### src/rtl/iso7816_pkg.sv
// Shared constants for the ISO7816 character receiver.
//   - Receiver state encoding (plain localparams so legacy tools can read them)
//   - Character geometry: data bit count
//   - Error-signal (io_oe) duration in etu
package iso7816_pkg;

    localparam int unsigned DATA_BITS = 8;
    localparam int unsigned ERR_ETU   = 1;

    typedef logic [2:0] state_t;

    localparam state_t S_IDLE   = 3'd0;
    localparam state_t S_START  = 3'd1;
    localparam state_t S_DATA   = 3'd2;
    localparam state_t S_PARITY = 3'd3;
    localparam state_t S_GUARD  = 3'd4;
    localparam state_t S_ERR    = 3'd5;

endpackage

### src/rtl/iso7816_rx_char_if.sv
// Character result bundle of the ISO7816 receiver.
//   out_data : received byte, decoded to the selected convention
//   out_stb  : one-cycle pulse, result valid
//   out_perr : parity error on the character
//   out_ferr : guard sample found the line low
// master = receiver side (drives), slave = consumer side.
interface iso7816_rx_char_if;

    logic [7:0] out_data;
    logic       out_stb;
    logic       out_perr;
    logic       out_ferr;

    modport master (
        output out_data,
        output out_stb,
        output out_perr,
        output out_ferr
    );

    modport slave (
        input out_data,
        input out_stb,
        input out_perr,
        input out_ferr
    );

endinterface

### src/rtl/iso7816_sync_in.sv
// I/O line synchronizer with falling-edge detect.
//   clk, rst : clock and synchronous active-high reset
//   io_in    : asynchronous line level
//   line     : synchronized line level
//   fall     : one-cycle pulse on a synchronized high-to-low transition
// Flops reset to 1 (idle line) so a line that is low at reset release
// does not look like a start edge.
module iso7816_sync_in #(
    parameter int unsigned SYNC_STAGES = 2
) (
    input  logic clk,
    input  logic rst,
    input  logic io_in,
    output logic line,
    output logic fall
);

    logic [SYNC_STAGES-1:0] sync_q, sync_d;
    logic                   prev_q, prev_d;

    always_comb begin
        sync_d = {sync_q[SYNC_STAGES-2:0], io_in};
        prev_d = sync_q[SYNC_STAGES-1];
    end

    always_ff @(posedge clk) begin
        if (rst) begin
            sync_q <= '1;
            prev_q <= 1'b1;
        end else begin
            sync_q <= sync_d;
            prev_q <= prev_d;
        end
    end

    assign line = sync_q[SYNC_STAGES-1];
    assign fall = prev_q & ~line;

endmodule

### src/rtl/iso7816_rx_char.sv
// ISO7816 character receiver.
//   clk, rst          : clock, synchronous active-high reset
//   io_in / io_oe     : I/O line level in; io_oe=1 pulls the line low (error signal)
//   stb_rx            : mid-bit sample strobe from the baud generator
//   brg_sync/run/txrx : baud generator phase-align pulse, run enable, direction (0=rx)
//   cfg_inverse, en   : inverse convention select, receive enable
//   out_if            : character result (data, strobe, parity/framing errors)
// Build option: define ISO7816_RX_ERRSIG_EN to include the ERR state and the
// io_oe error-signal drive; otherwise io_oe is tied low and parity errors are
// only reported on out_perr.
module iso7816_rx_char
    import iso7816_pkg::*;
#(
    parameter int unsigned SYNC_STAGES = 2
) (
    input  logic                     clk,
    input  logic                     rst,
    input  logic                     io_in,
    output logic                     io_oe,
    input  logic                     stb_rx,
    output logic                     brg_sync,
    output logic                     brg_run,
    output logic                     brg_txrx,
    input  logic                     cfg_inverse,
    input  logic                     en,
    iso7816_rx_char_if.master        out_if
);

    logic line, fall, bit_val;

    state_t     state_q, state_d;
    logic [2:0] bit_cnt_q, bit_cnt_d;
    logic [7:0] shreg_q, shreg_d;
    logic       par_q, par_d;
    logic [7:0] out_data_q, out_data_d;
    logic       out_stb_q, out_stb_d;
    logic       out_perr_q, out_perr_d;
    logic       out_ferr_q, out_ferr_d;
`ifdef ISO7816_RX_ERRSIG_EN
    logic       io_oe_q, io_oe_d;
    logic [1:0] etu_cnt_q, etu_cnt_d;
`endif

    iso7816_sync_in #(
        .SYNC_STAGES(SYNC_STAGES)
    ) u_sync (
        .clk  (clk),
        .rst  (rst),
        .io_in(io_in),
        .line (line),
        .fall (fall)
    );

    // Inverse convention: line low = 1
    assign bit_val = line ^ cfg_inverse;

    always_comb begin
        state_d    = state_q;
        bit_cnt_d  = bit_cnt_q;
        shreg_d    = shreg_q;
        par_d      = par_q;
        out_data_d = out_data_q;
        out_stb_d  = 1'b0;
        out_perr_d = out_perr_q;
        out_ferr_d = out_ferr_q;
`ifdef ISO7816_RX_ERRSIG_EN
        io_oe_d    = io_oe_q;
        etu_cnt_d  = etu_cnt_q;
`endif
        if (state_q != S_IDLE && !en) begin
            // Abort beats any coincident sample strobe
            state_d = S_IDLE;
`ifdef ISO7816_RX_ERRSIG_EN
            io_oe_d = 1'b0;
`endif
        end else begin
            case (state_q)
                S_IDLE: begin
                    if (en && fall) state_d = S_START;
                end
                S_START: begin
                    if (stb_rx) begin
                        if (!line) begin
                            state_d   = S_DATA;
                            bit_cnt_d = '0;
                            par_d     = 1'b0;
                        end else begin
                            state_d = S_IDLE;
                        end
                    end
                end
                S_DATA: begin
                    if (stb_rx) begin
                        // Direct: LSB first, shift right. Inverse: MSB first, shift left.
                        shreg_d = cfg_inverse ? {shreg_q[6:0], bit_val}
                                              : {bit_val, shreg_q[7:1]};
                        par_d   = par_q ^ bit_val;
                        if (bit_cnt_q == 3'(DATA_BITS - 1)) begin
                            state_d   = S_PARITY;
                            bit_cnt_d = '0;
                        end else begin
                            bit_cnt_d = bit_cnt_q + 3'd1;
                        end
                    end
                end
                S_PARITY: begin
                    // First strobe samples the parity bit, second (10.5 etu) decides.
                    if (stb_rx) begin
                        if (bit_cnt_q == 3'd0) begin
                            par_d     = par_q ^ bit_val;
                            bit_cnt_d = 3'd1;
                        end else begin
                            state_d = S_GUARD;
`ifdef ISO7816_RX_ERRSIG_EN
                            if (par_q) begin
                                state_d    = S_ERR;
                                io_oe_d    = 1'b1;
                                etu_cnt_d  = '0;
                                out_stb_d  = 1'b1;
                                out_data_d = shreg_q;
                                out_perr_d = 1'b1;
                                out_ferr_d = 1'b0;
                            end
`endif
                        end
                    end
                end
                S_GUARD: begin
                    if (stb_rx) begin
                        state_d    = S_IDLE;
                        out_stb_d  = 1'b1;
                        out_data_d = shreg_q;
                        out_perr_d = par_q;
                        out_ferr_d = ~line;
                    end
                end
`ifdef ISO7816_RX_ERRSIG_EN
                S_ERR: begin
                    if (stb_rx) begin
                        if (etu_cnt_q == 2'(ERR_ETU - 1)) begin
                            state_d = S_IDLE;
                            io_oe_d = 1'b0;
                        end else begin
                            etu_cnt_d = etu_cnt_q + 2'd1;
                        end
                    end
                end
`endif
                default: state_d = S_IDLE;
            endcase
        end
    end

    always_ff @(posedge clk) begin
        if (rst) begin
            state_q    <= S_IDLE;
            bit_cnt_q  <= '0;
            shreg_q    <= '0;
            par_q      <= 1'b0;
            out_data_q <= '0;
            out_stb_q  <= 1'b0;
            out_perr_q <= 1'b0;
            out_ferr_q <= 1'b0;
`ifdef ISO7816_RX_ERRSIG_EN
            io_oe_q    <= 1'b0;
            etu_cnt_q  <= '0;
`endif
        end else begin
            state_q    <= state_d;
            bit_cnt_q  <= bit_cnt_d;
            shreg_q    <= shreg_d;
            par_q      <= par_d;
            out_data_q <= out_data_d;
            out_stb_q  <= out_stb_d;
            out_perr_q <= out_perr_d;
            out_ferr_q <= out_ferr_d;
`ifdef ISO7816_RX_ERRSIG_EN
            io_oe_q    <= io_oe_d;
            etu_cnt_q  <= etu_cnt_d;
`endif
        end
    end

    assign brg_sync = ~rst & en & fall & (state_q == S_IDLE);
    assign brg_run  = (state_q != S_IDLE);
    assign brg_txrx = 1'b0;
`ifdef ISO7816_RX_ERRSIG_EN
    assign io_oe = io_oe_q;
`else
    assign io_oe = 1'b0;
`endif

    assign out_if.out_data = out_data_q;
    assign out_if.out_stb  = out_stb_q;
    assign out_if.out_perr = out_perr_q;
    assign out_if.out_ferr = out_ferr_q;

endmodule

### src/flat_wrapper.sv
// flat-port wrapper written by rule: the top's interface ports become plain ports
module iso7816_rx_char_flat import iso7816_pkg::*;
#(
    parameter int unsigned SYNC_STAGES = 2
)
  (clk, rst, io_in, io_oe, stb_rx, brg_sync, brg_run, brg_txrx, cfg_inverse, en, out_if_out_data, out_if_out_stb, out_if_out_perr, out_if_out_ferr);
  iso7816_rx_char_if out_if_i ();
  input  logic clk;
  input  logic rst;
  input  logic io_in;
  output logic io_oe;
  input  logic stb_rx;
  output logic brg_sync;
  output logic brg_run;
  output logic brg_txrx;
  input  logic cfg_inverse;
  input  logic en;
  output wire logic [$bits(out_if_i.out_data)-1:0] out_if_out_data;
  output wire logic [$bits(out_if_i.out_stb)-1:0] out_if_out_stb;
  output wire logic [$bits(out_if_i.out_perr)-1:0] out_if_out_perr;
  output wire logic [$bits(out_if_i.out_ferr)-1:0] out_if_out_ferr;
  assign out_if_out_data = out_if_i.out_data;
  assign out_if_out_stb = out_if_i.out_stb;
  assign out_if_out_perr = out_if_i.out_perr;
  assign out_if_out_ferr = out_if_i.out_ferr;
  iso7816_rx_char #(.SYNC_STAGES(SYNC_STAGES)) u_core (.clk(clk), .rst(rst), .io_in(io_in), .io_oe(io_oe), .stb_rx(stb_rx), .brg_sync(brg_sync), .brg_run(brg_run), .brg_txrx(brg_txrx), .cfg_inverse(cfg_inverse), .en(en), .out_if(out_if_i));
endmodule
### config.mk
export PLATFORM = asap7
export DESIGN_NAME = iso7816_rx_char_flat
export DESIGN_NICKNAME = d
export VERILOG_FILES = /design/src/rtl/iso7816_pkg.sv /design/src/rtl/iso7816_rx_char_if.sv /design/src/rtl/iso7816_sync_in.sv /design/src/rtl/iso7816_rx_char.sv /design/src/flat_wrapper.sv
export SDC_FILE = /design/constraint.sdc
export NUM_CORES = 1
export LEC_CHECK = 0
export BUFFER_PORTS_ARGS = -buffer_cell BUFx2_ASAP7_75t_R
export CORE_ASPECT_RATIO = 0.5
export CORE_MARGIN = 1.5
export CORE_UTILIZATION = 60
export CORNER = BC
export CTS_CLUSTER_SIZE = 20
export DETAILED_ROUTE_END_ITERATION = 16
export GPL_TIMING_DRIVEN = 0
export PLACE_DENSITY_LB_ADDON = 0.3
export SETUP_SLACK_MARGIN = 40.0
export SLEW_MARGIN = 20
export SYNTH_ARGS = -nofsm -noshare
export SYNTH_HDL_FRONTEND = slang
export SYNTH_HIERARCHICAL = 1
export SYNTH_MINIMUM_KEEP_SIZE = 0
export SYNTH_SLANG_ARGS = --single-unit
### constraint.sdc
# times in ps, capacitances in fF
create_clock -name clk -period 460 [get_ports clk]
set_clock_uncertainty 10 [all_clocks]
set_input_delay 92 -clock clk [delete_from_list [all_inputs] [get_ports clk]]
set_output_delay 92 -clock clk [all_outputs]
set_load 2 [all_outputs]
==> results of run 1 <==
-- sequential cells by signal, summed over array words and instances, names as in the netlist --
| signal | flops |
|---|---|
| u_core/u_sync/sync_q | 2 |
| u_core/shreg_q | 8 |
| u_core/out_if.out_data | 8 |
| u_core/state_q | 3 |
| u_core/out_if.out_perr | 1 |
| u_core/out_if.out_ferr | 1 |
| u_core/u_sync/prev_q | 1 |
| u_core/out_if.out_stb | 1 |
| u_core/par_q | 1 |
| u_core/bit_cnt_q | 3 |
-- layout make-up --
| class | count | area, µm² | area share [%] |
|---|---|---|---|
| Timing Repair Buffer | 17 | 1.239 | 5.039 |
| Inverter | 33 | 1.502 | 6.106 |
| Multi-Input combinational cell | 104 | 10.63 | 43.21 |
| Buffer | 13 | 1.181 | 4.801 |
| Clock buffer | 7 | 0.5540 | 2.253 |
| Clock inverter | 1 | 0.07290 | 0.2964 |
| Sequential cell | 29 | 8.456 | 34.38 |
| Tap cell | 30 | 0.8748 | 3.557 |
| Tie cell | 2 | 0.08748 | 0.3557 |
-- placed cells by master (no fill, tap or decap), types with 2 or more instances in the layout --
cell type and count:
BUFx2 32, INVx1 31, DFFHQNx1 29, AO21x1 20, OA211x2 20, NAND2x1 13
NOR2x1 10, AND2x2 6, OA21x2 6, AND3x1 5, BUFx6f 3, AND4x1 2
OAI21x1 2, AND5x1 2, OR2x2 2, OR3x1 2, AOI211x1 2, OR5x1 2
AOI21x1 2, TIELOx1 2
-- stage by stage --
stage	hold slack, ps	std cells	util [%]
final	21.21	236	71.63
after CTS	21.30	236	71.63
after global routing	22.16	236	71.63
after detailed placement	21.06	228	69.81
after floorplan	20.27	181	-
after global placement	20.48	228	69.81
-- how the worst max path moves through the flow --
stage | startpoint | to | slack [ps] | cells after the start
CTS | rst | brg_sync | 164 | 5
detailed placement | rst | brg_sync | 164 | 5
finish | rst | brg_sync | 164 | 5
global placement | rst | brg_sync | 166 | 5
global route | rst | brg_sync | 161 | 5
floorplan | rst | brg_sync | 208 | 3
-- worst register-to-register path, stage delays in order, from the launching register on --
cell	delay [ps]
DFFHQNx1	41
BUFx6f	17
INVx1	19
OR5x1	31
BUFx2	24
BUFx3	25
NAND2x1	11
OA211x2	20
-- power groups by stage --
stage	Combinational (mW)	Sequential [mW]	Clock (mW)
after CTS	0.0418	0.0993	0.0585
after global routing	0.0439	0.0994	0.0616
after floorplan	0.0357	0.103	0
after detailed placement	0.0417	0.103	0
after global placement	0.0414	0.103	0
final	0.0419	0.0993	0.0588
-- logic make-up (layout without fill, tap and decap cells) --
kind of cell	Yosys count	after routing	synth area share (%)
AND/OR/NAND/NOR	48	48	20.45
buffers and inverters	46	71	12.30
other	1	2	0.2005
XOR/XNOR	2	2	1.471
AO/OA/AOI/OAI	54	54	26.80
flip-flops	29	29	38.77
-- layer usage --
| metal | track usage (%) | vias to the layer above | routed length, µm |
|---|---|---|---|
| M1 | - | 647 | - |
| M2 | 12.81 | 827 | 155 |
| M3 | 11.09 | 91 | 174 |
| M4 | 2.633 | 16 | 33 |
| M5 | 1.368 | 0 | 7 |
| M6 | 0 | 0 | 0 |
| M7 | 0 | - | 0 |
==> results_dict.tcl, run 1 <==
set metrics [dict create \
    p_seq_share_pct 49.7 \
    clockBufferDepth 2 \
    crit_path_start_kind "input pin" \
    min_to "u_core/u_sync/sync_q[1]" \
    dieArea_um2 83.71 \
    drt_first_pass_iters 2 \
    postRouteAntennaNets 0 \
    synth-seq-cells 29 \
    synth.cell_area_um2 21.81 \
    r2r-start "u_core/state_q[2]" \
    worst_slew_pin_slew_ps 59.08 \
    fmax_ghz 3.383 \
    power_frac_clock_pct 29.4 \
    dp_hpwl_um 280 \
    wl_per_cell_um 1.572 \
    p_leak_nw 17.17 \
    switching_share_pct 29.70 \
    worstPathArrival_ps 194 \
    r2r_setup_slack_ps 256 \
    grt_use_total_pct 5.753 \
    total_power_mw 0.2000 \
    clk_latency_ps 37 \
    placed_cell_area_um2 23.97 \
    rr_worst_depth 7 \
    fp.dieH_um 7.263 \
    min_from "u_core/u_sync/sync_q[0]" \
    fillerInstances 187 \
    p_sw_mw 0.05940 \
    synth_commonest_cells "INVx1 (31), DFFHQNx1 (29), AO21x1 (20), OA211x2 (20), NAND2x1 (13)" \
    cpMostUsedCell "BUFx2" \
    finalWorstSetupSlack_ps 164.4 \
    grt_pass1_wl_um 623 \
    cts_tree "built" \
    post-cts-setup-buffers 0 \
    grt_max_degree 11 \
    fin_area_um2 24.60 \
    synthDistinctLibCells 31 \
    slew_headroom_pct 81.54 \
    num_vias 1581 \
    maxCapViolCount 0 \
    start_util_pct 63.53 \
    hold_violations 0 \
    synth_area_leaders "DFFHQNx1 (39%), OA211x2 (11%), AO21x1 (8.0%)" \
    drtIter0Drc 64 \
    worstPathCellList "BUFx2 > INVx1 > BUFx2 > AND4x1 > BUFx2" \
    avgSynthCellArea_um2 0.1212 \
    outcome "finished, final reports clean" \
    clk_pin_slew_ps 21 \
    num_antenna_cells 0 \
    drcViolationCount 0 \
    fin_crit_ps 295.6 \
    post-place-ws_ps 163.8 \
    r2r-end "u_core/shreg_q[6]" \
    setup_tns_ps 0 \
    core_um2 34.34 \
    async_reset_ff_share_pct 0 \
    critical_path_class "in -> out" \
    yosysTopAreaCell "DFFHQNx1" \
    path_max_fanout 10 \
    drv_slew 0 \
    power.density_mw_per_mm2 8132 \
    whs_path_depth 1 \
    finalNetCount 211 \
    setup_viol 0 \
    avgViaCountPerCell 6.699 \
    synth_top_flop_cell "DFFHQNx1" \
    cts-resized-gates 0 \
    yosysSeqAreaShare_pct 38.77 \
    synth_cells 180 \
    path_buf_inv 4 \
    ir_worst_vdd_mv 1.804 \
    yosysTopAreaCellShare_pct 38.77 \
    globalplace.congestion 0.5003 \
    fin_crit_sh_pct 64.26 \
    cts_root_buf "BUFx2" \
    end_kind "output port" \
    cpPeakStageDelay_ps 26 \
    rsz0062_at_grt "no" \
    path_delay_family "buffers and inverters" \
    first_global_vias 1425 \
    slowest_stage "BUFx2" \
    cts_buffers 5 \
    hold_class "reg -> reg" \
    hold_buffers 0 \
    port_buffers 17 \
    totalWireLength_um 371 \
    num_rows 15 \
    yosys_warnings 34 \
    syn_to_final_growth_pct 12.77 \
    fp.dieW_um 11.53 \
    cts_sinks 29 \
    grt_overflow 0 \
    yosysMostFrequentCell "INVx1" \
    combPwrFrac_pct 20.9 \
    drive_gt1_share_pct 38.83 \
    pin_count 21 \
    p_int_mw 0.1406 \
    required_ps 358 \
    htree_levels 2 \
]
(Power assumes the default switching activity.)
==> inputs of run 2 (changes only) <==
CORE_UTILIZATION = 52   (was 60)
clock period = 254 ps   (was 460 ps; I/O delays follow)
==> results_dict.tcl, run 2 (synthesized netlist as in run 1, its figures left out) <==
set metrics [dict create \
    p_leak_nw 18.70 \
    clk_pin_slew_ps 20 \
    hold_slack_ps 14.17 \
    slowest_stage "BUFx2" \
    drive_gt1_share_pct 42.06 \
    pin_count 21 \
    dieArea_um2 92.17 \
    syn_to_final_growth_pct 18.05 \
    worstPathArrival_ps 153 \
    drcViolationCount 0 \
    maxCapViolCount 0 \
    worstPathCellList "BUFx2 > INVx1 > BUFx2 > AND4x1 > BUFx3" \
    htree_levels 2 \
    num_antenna_cells 0 \
    avgViaCountPerCell 6.732 \
    fin_crit_ps 214.3 \
    postRouteAntennaNets 0 \
    finalWorstSetupSlack_ps 39.74 \
    path_buf_inv 4 \
    setup_viol 0 \
    first_global_vias 1515 \
    grt_pass1_wl_um 682 \
    num_vias 1656 \
    cts_buffers 5 \
    cts_sinks 29 \
    fillerInstances 210 \
    total_power_mw 0.4092 \
    end_kind "output port" \
    ir_worst_vdd_mv 3.558 \
    globalplace.congestion 0.5004 \
    fin_util_pct 65.31 \
    fp.dieH_um 7.580 \
    drv_slew 0 \
    slew_headroom_pct 83.94 \
    grt_overflow 0 \
    clk_latency_ps 36 \
    totalWireLength_um 409 \
    required_ps 193 \
    post-place-ws_ps 38.83 \
    path_delay_family "buffers and inverters" \
    drt_first_pass_iters 4 \
    path_max_fanout 10 \
    rsz0062_at_grt "yes" \
    multi_input_comb_area_um2 10.73 \
    drtIter0Drc 68 \
    setup_tns_ps 0 \
    hold_violations 0 \
    grt_use_total_pct 5.651 \
    start_util_pct 55.33 \
    core_um2 39.42 \
    clockBufferDepth 2 \
    power.density_mw_per_mm2 15890 \
    port_buffers 17 \
    outcome "finished, final reports clean" \
    num_rows 16 \
    cpPeakStageDelay_ps 26 \
    seq_area_um2 8.456 \
    cts_tree "built" \
    critical_path_class "in -> out" \
    final_cell_mix "BUFx2 (29), INVx1 (29), DFFHQNx1 (29)" \
    crit_path_start_kind "input pin" \
    fmax_ghz 4.667 \
    wl_per_cell_um 1.663 \
    dp_hpwl_um 291.6 \
    cpMostUsedCell "BUFx2" \
    hold_class "in -> reg" \
    cts_root_buf "BUFx2" \
    worst_slew_pin_slew_ps 51.40 \
    fin_crit_sh_pct 84.35 \
    finalNetCount 219 \
    fp.dieW_um 12.16 \
    grt_max_degree 11 \
]
==> run 2: layer usage <==
layer	share of wire, %	vias to the layer above	global-route usage (%)	routed length (µm)
M7	0	-	0	0
M6	0	0	0	0
M5	1.7	0	0.9576	7
M4	9.3	15	2.737	38
M3	48	102	11.36	196
M2	41	876	12.30	167
M1	-	663	-	-
==> run 2: final cells by class <==
cell class                      count  area share (%)
Multi-Input combinational cell    104           41.68
Buffer                             13           4.757
Tap cell                           32           3.624
Clock buffer                        8           3.228
Inverter                           33           5.946
Sequential cell                    29           32.84
Timing Repair Buffer               25           7.588
Tie cell                            2          0.3398
==> run 2: through the flow <==
step                      cell area, µm²  cells
after floorplan                    21.86    181
after global placement             24.03    230
after detailed placement           24.03    230
after CTS                          25.59    245
after global routing               25.75    246
final                              25.75    246
==> run 2: power by group <==
part	switching, mW	internal (mW)	total [mW]
Sequential	0.00268	0.177	0.180
Clock	0.0630	0.0717	0.135
Combinational	0.0469	0.0478	0.0947
Total	0.113	0.297	0.409
==> run 2: path summary, 6_finish.rpt <==
kind / from / to / slack, ps / cells after the start
setup / recovery: rst / brg_sync / 40 / 5
hold / removal: rst / u_core/par_q / 14 / 2
setup reg to reg: u_core/state_q[1] / u_core/state_q[1] / 45 / 7
hold reg to reg: u_core/u_sync/sync_q[0] / u_core/u_sync/sync_q[1] / 21 / 1
==> run 2: timing repair <==
item | 4_1_cts | 5_1_grt
resized for setup | 2 | 4
endpoints found under the setup margin | 1 | 3
setup buffers | 7 | 1
cloned | 0 | 0
hold buffers | 0 | 0
pin swaps | 1 | 2
==> inputs of run 3 (changes only) <==
clock period = 190 ps   (was 254 ps; I/O delays follow)
==> results_dict.tcl, run 3 (synthesized netlist as in run 1, its figures left out) <==
set metrics [dict create \
    finalWorstSetupSlack_ps -7.820 \
    num_antenna_cells 0 \
    setup_viol 5 \
    postRouteAntennaNets 0 \
    dp_hpwl_um 283.5 \
    hold_class "in -> reg" \
    finalNetCount 235 \
    maxCapViolCount 0 \
    clk_pin_slew_ps 20 \
    violations "negative setup slack" \
    drive_gt1_share_pct 47.81 \
    grt_use_total_pct 6.376 \
    num_rows 16 \
    path_max_fanout 3 \
    post-place-ws_ps -18.78 \
    dieArea_um2 92.17 \
    final_common_cell "DFFHQNx1" \
    clk_latency_ps 37 \
    grt_pass1_wl_um 758 \
    start_util_pct 55.33 \
    p_leak_nw 23.31 \
    pin_count 21 \
    critical_path_class "reg -> out" \
    ir_worst_vdd_mv 5.528 \
    port_buffers 17 \
    htree_levels 2 \
    cts_tree "built" \
    fmax_ghz 5.055 \
    wl_per_cell_um 1.792 \
    final_cell_mix "DFFHQNx1 (29), INVx1 (27), BUFx3 (23)" \
    fp.dieH_um 7.580 \
    drt_first_pass_iters 2 \
    hold_violations 0 \
    r2r_setup_slack_ps -7 \
    avgViaCountPerCell 6.819 \
    fp.dieW_um 12.16 \
    totalWireLength_um 466 \
    rsz0062_at_grt "yes" \
    r2r-start "u_core/state_q[1]" \
    clockBufferDepth 2 \
    fin_crit_sh_pct 104.1 \
    power.density_mw_per_mm2 19640 \
    r2r-end "u_core/state_q[1]" \
    worstPathArrival_ps 150 \
    worst_slew_pin_slew_ps 34.74 \
    num_vias 1773 \
    syn_to_final_growth_pct 29.54 \
    whs_path_depth 2 \
    slew_headroom_pct 89.14 \
    first_global_vias 1631 \
    rr_worst_depth 7 \
    required_ps 142 \
    end_kind "output port" \
    cts_sinks 29 \
    cts_root_buf "BUFx2" \
    cts_buffers 5 \
    hold_buffers 0 \
    fin_crit_ps 197.8 \
    globalplace.congestion 0.5014 \
    drcViolationCount 0 \
    outcome "finished, violations left" \
    total_power_mw 0.5550 \
    drv_slew 0 \
    core_um2 39.42 \
    drtIter0Drc 61 \
    grt_overflow 0 \
    hold_slack_ps 2.735 \
    grt_max_degree 11 \
    crit_path_start_kind "flip-flop" \
    min_from "io_in" \
    min_to "u_core/u_sync/sync_q[0]" \
]
run 3: metal layers:
metal  routed length (µm)  global-route usage, %
M3                    224                  13.16
M5                     10                  1.459
M2                    183                  13.82
M7                      0                      0
M6                      0                      0
M4                     46                  2.395
run 3: worst max path at each step:
stage	from	to
6_report	u_core/state_q[1]	brg_sync
4_1_cts	u_core/state_q[1]	brg_sync
3_5_place_dp	u_core/state_q[1]	u_core/state_q[1]
5_1_grt	u_core/state_q[1]	brg_sync
2_1_floorplan	u_core/state_q[1]	u_core/state_q[1]
3_3_place_gp	u_core/state_q[1]	u_core/state_q[1]
run 3: critical path, cell delays in order (launching register included):
cell and delay [ps]:
DFFHQNx1 44, BUFx6f 16, AND3x4 20, AND4x1 20, BUFx3 14
run 3: per-stage QoR:
step / instance area, µm² / instances / setup TNS (ps) / utilization (%)
final: 28.26 / 260 / -29.52 / 71.67
after CTS: 27.60 / 254 / -12.81 / 70.01
after floorplan: 22.25 / 181 / -12.20 / -
after global placement: 24.42 / 230 / -17.31 / 61.95
after global routing: 28.26 / 260 / -47.47 / 71.67
after detailed placement: 24.42 / 230 / -24.95 / 61.95
run 3: area by class of cell:
type | instances | area, µm²
buffer | 13 | 1.502
clock buffer | 6 | 0.5978
fill | 195 | 11.17
inverter | 33 | 1.633
multi-input combinational | 105 | 11.07
sequential | 29 | 8.456
tap | 32 | 0.9331
tie | 2 | 0.08748
timing repair buffer | 40 | 3.980
run 3: what timing repair did:
action,4_1_cts,5_1_grt
gates resized for setup,20,9
hold endpoints to repair,0,0
cloned,3,0
endpoints found under the setup margin,27,37
pin swaps,15,1
setup buffers,15,6
run 3: power breakdown:
group,switching (mW),internal (mW),total (mW)
Combinational,0.0749,0.0893,0.164
Clock,0.0792,0.0709,0.150
Sequential,0.00367,0.237,0.241
Total,0.158,0.397,0.555
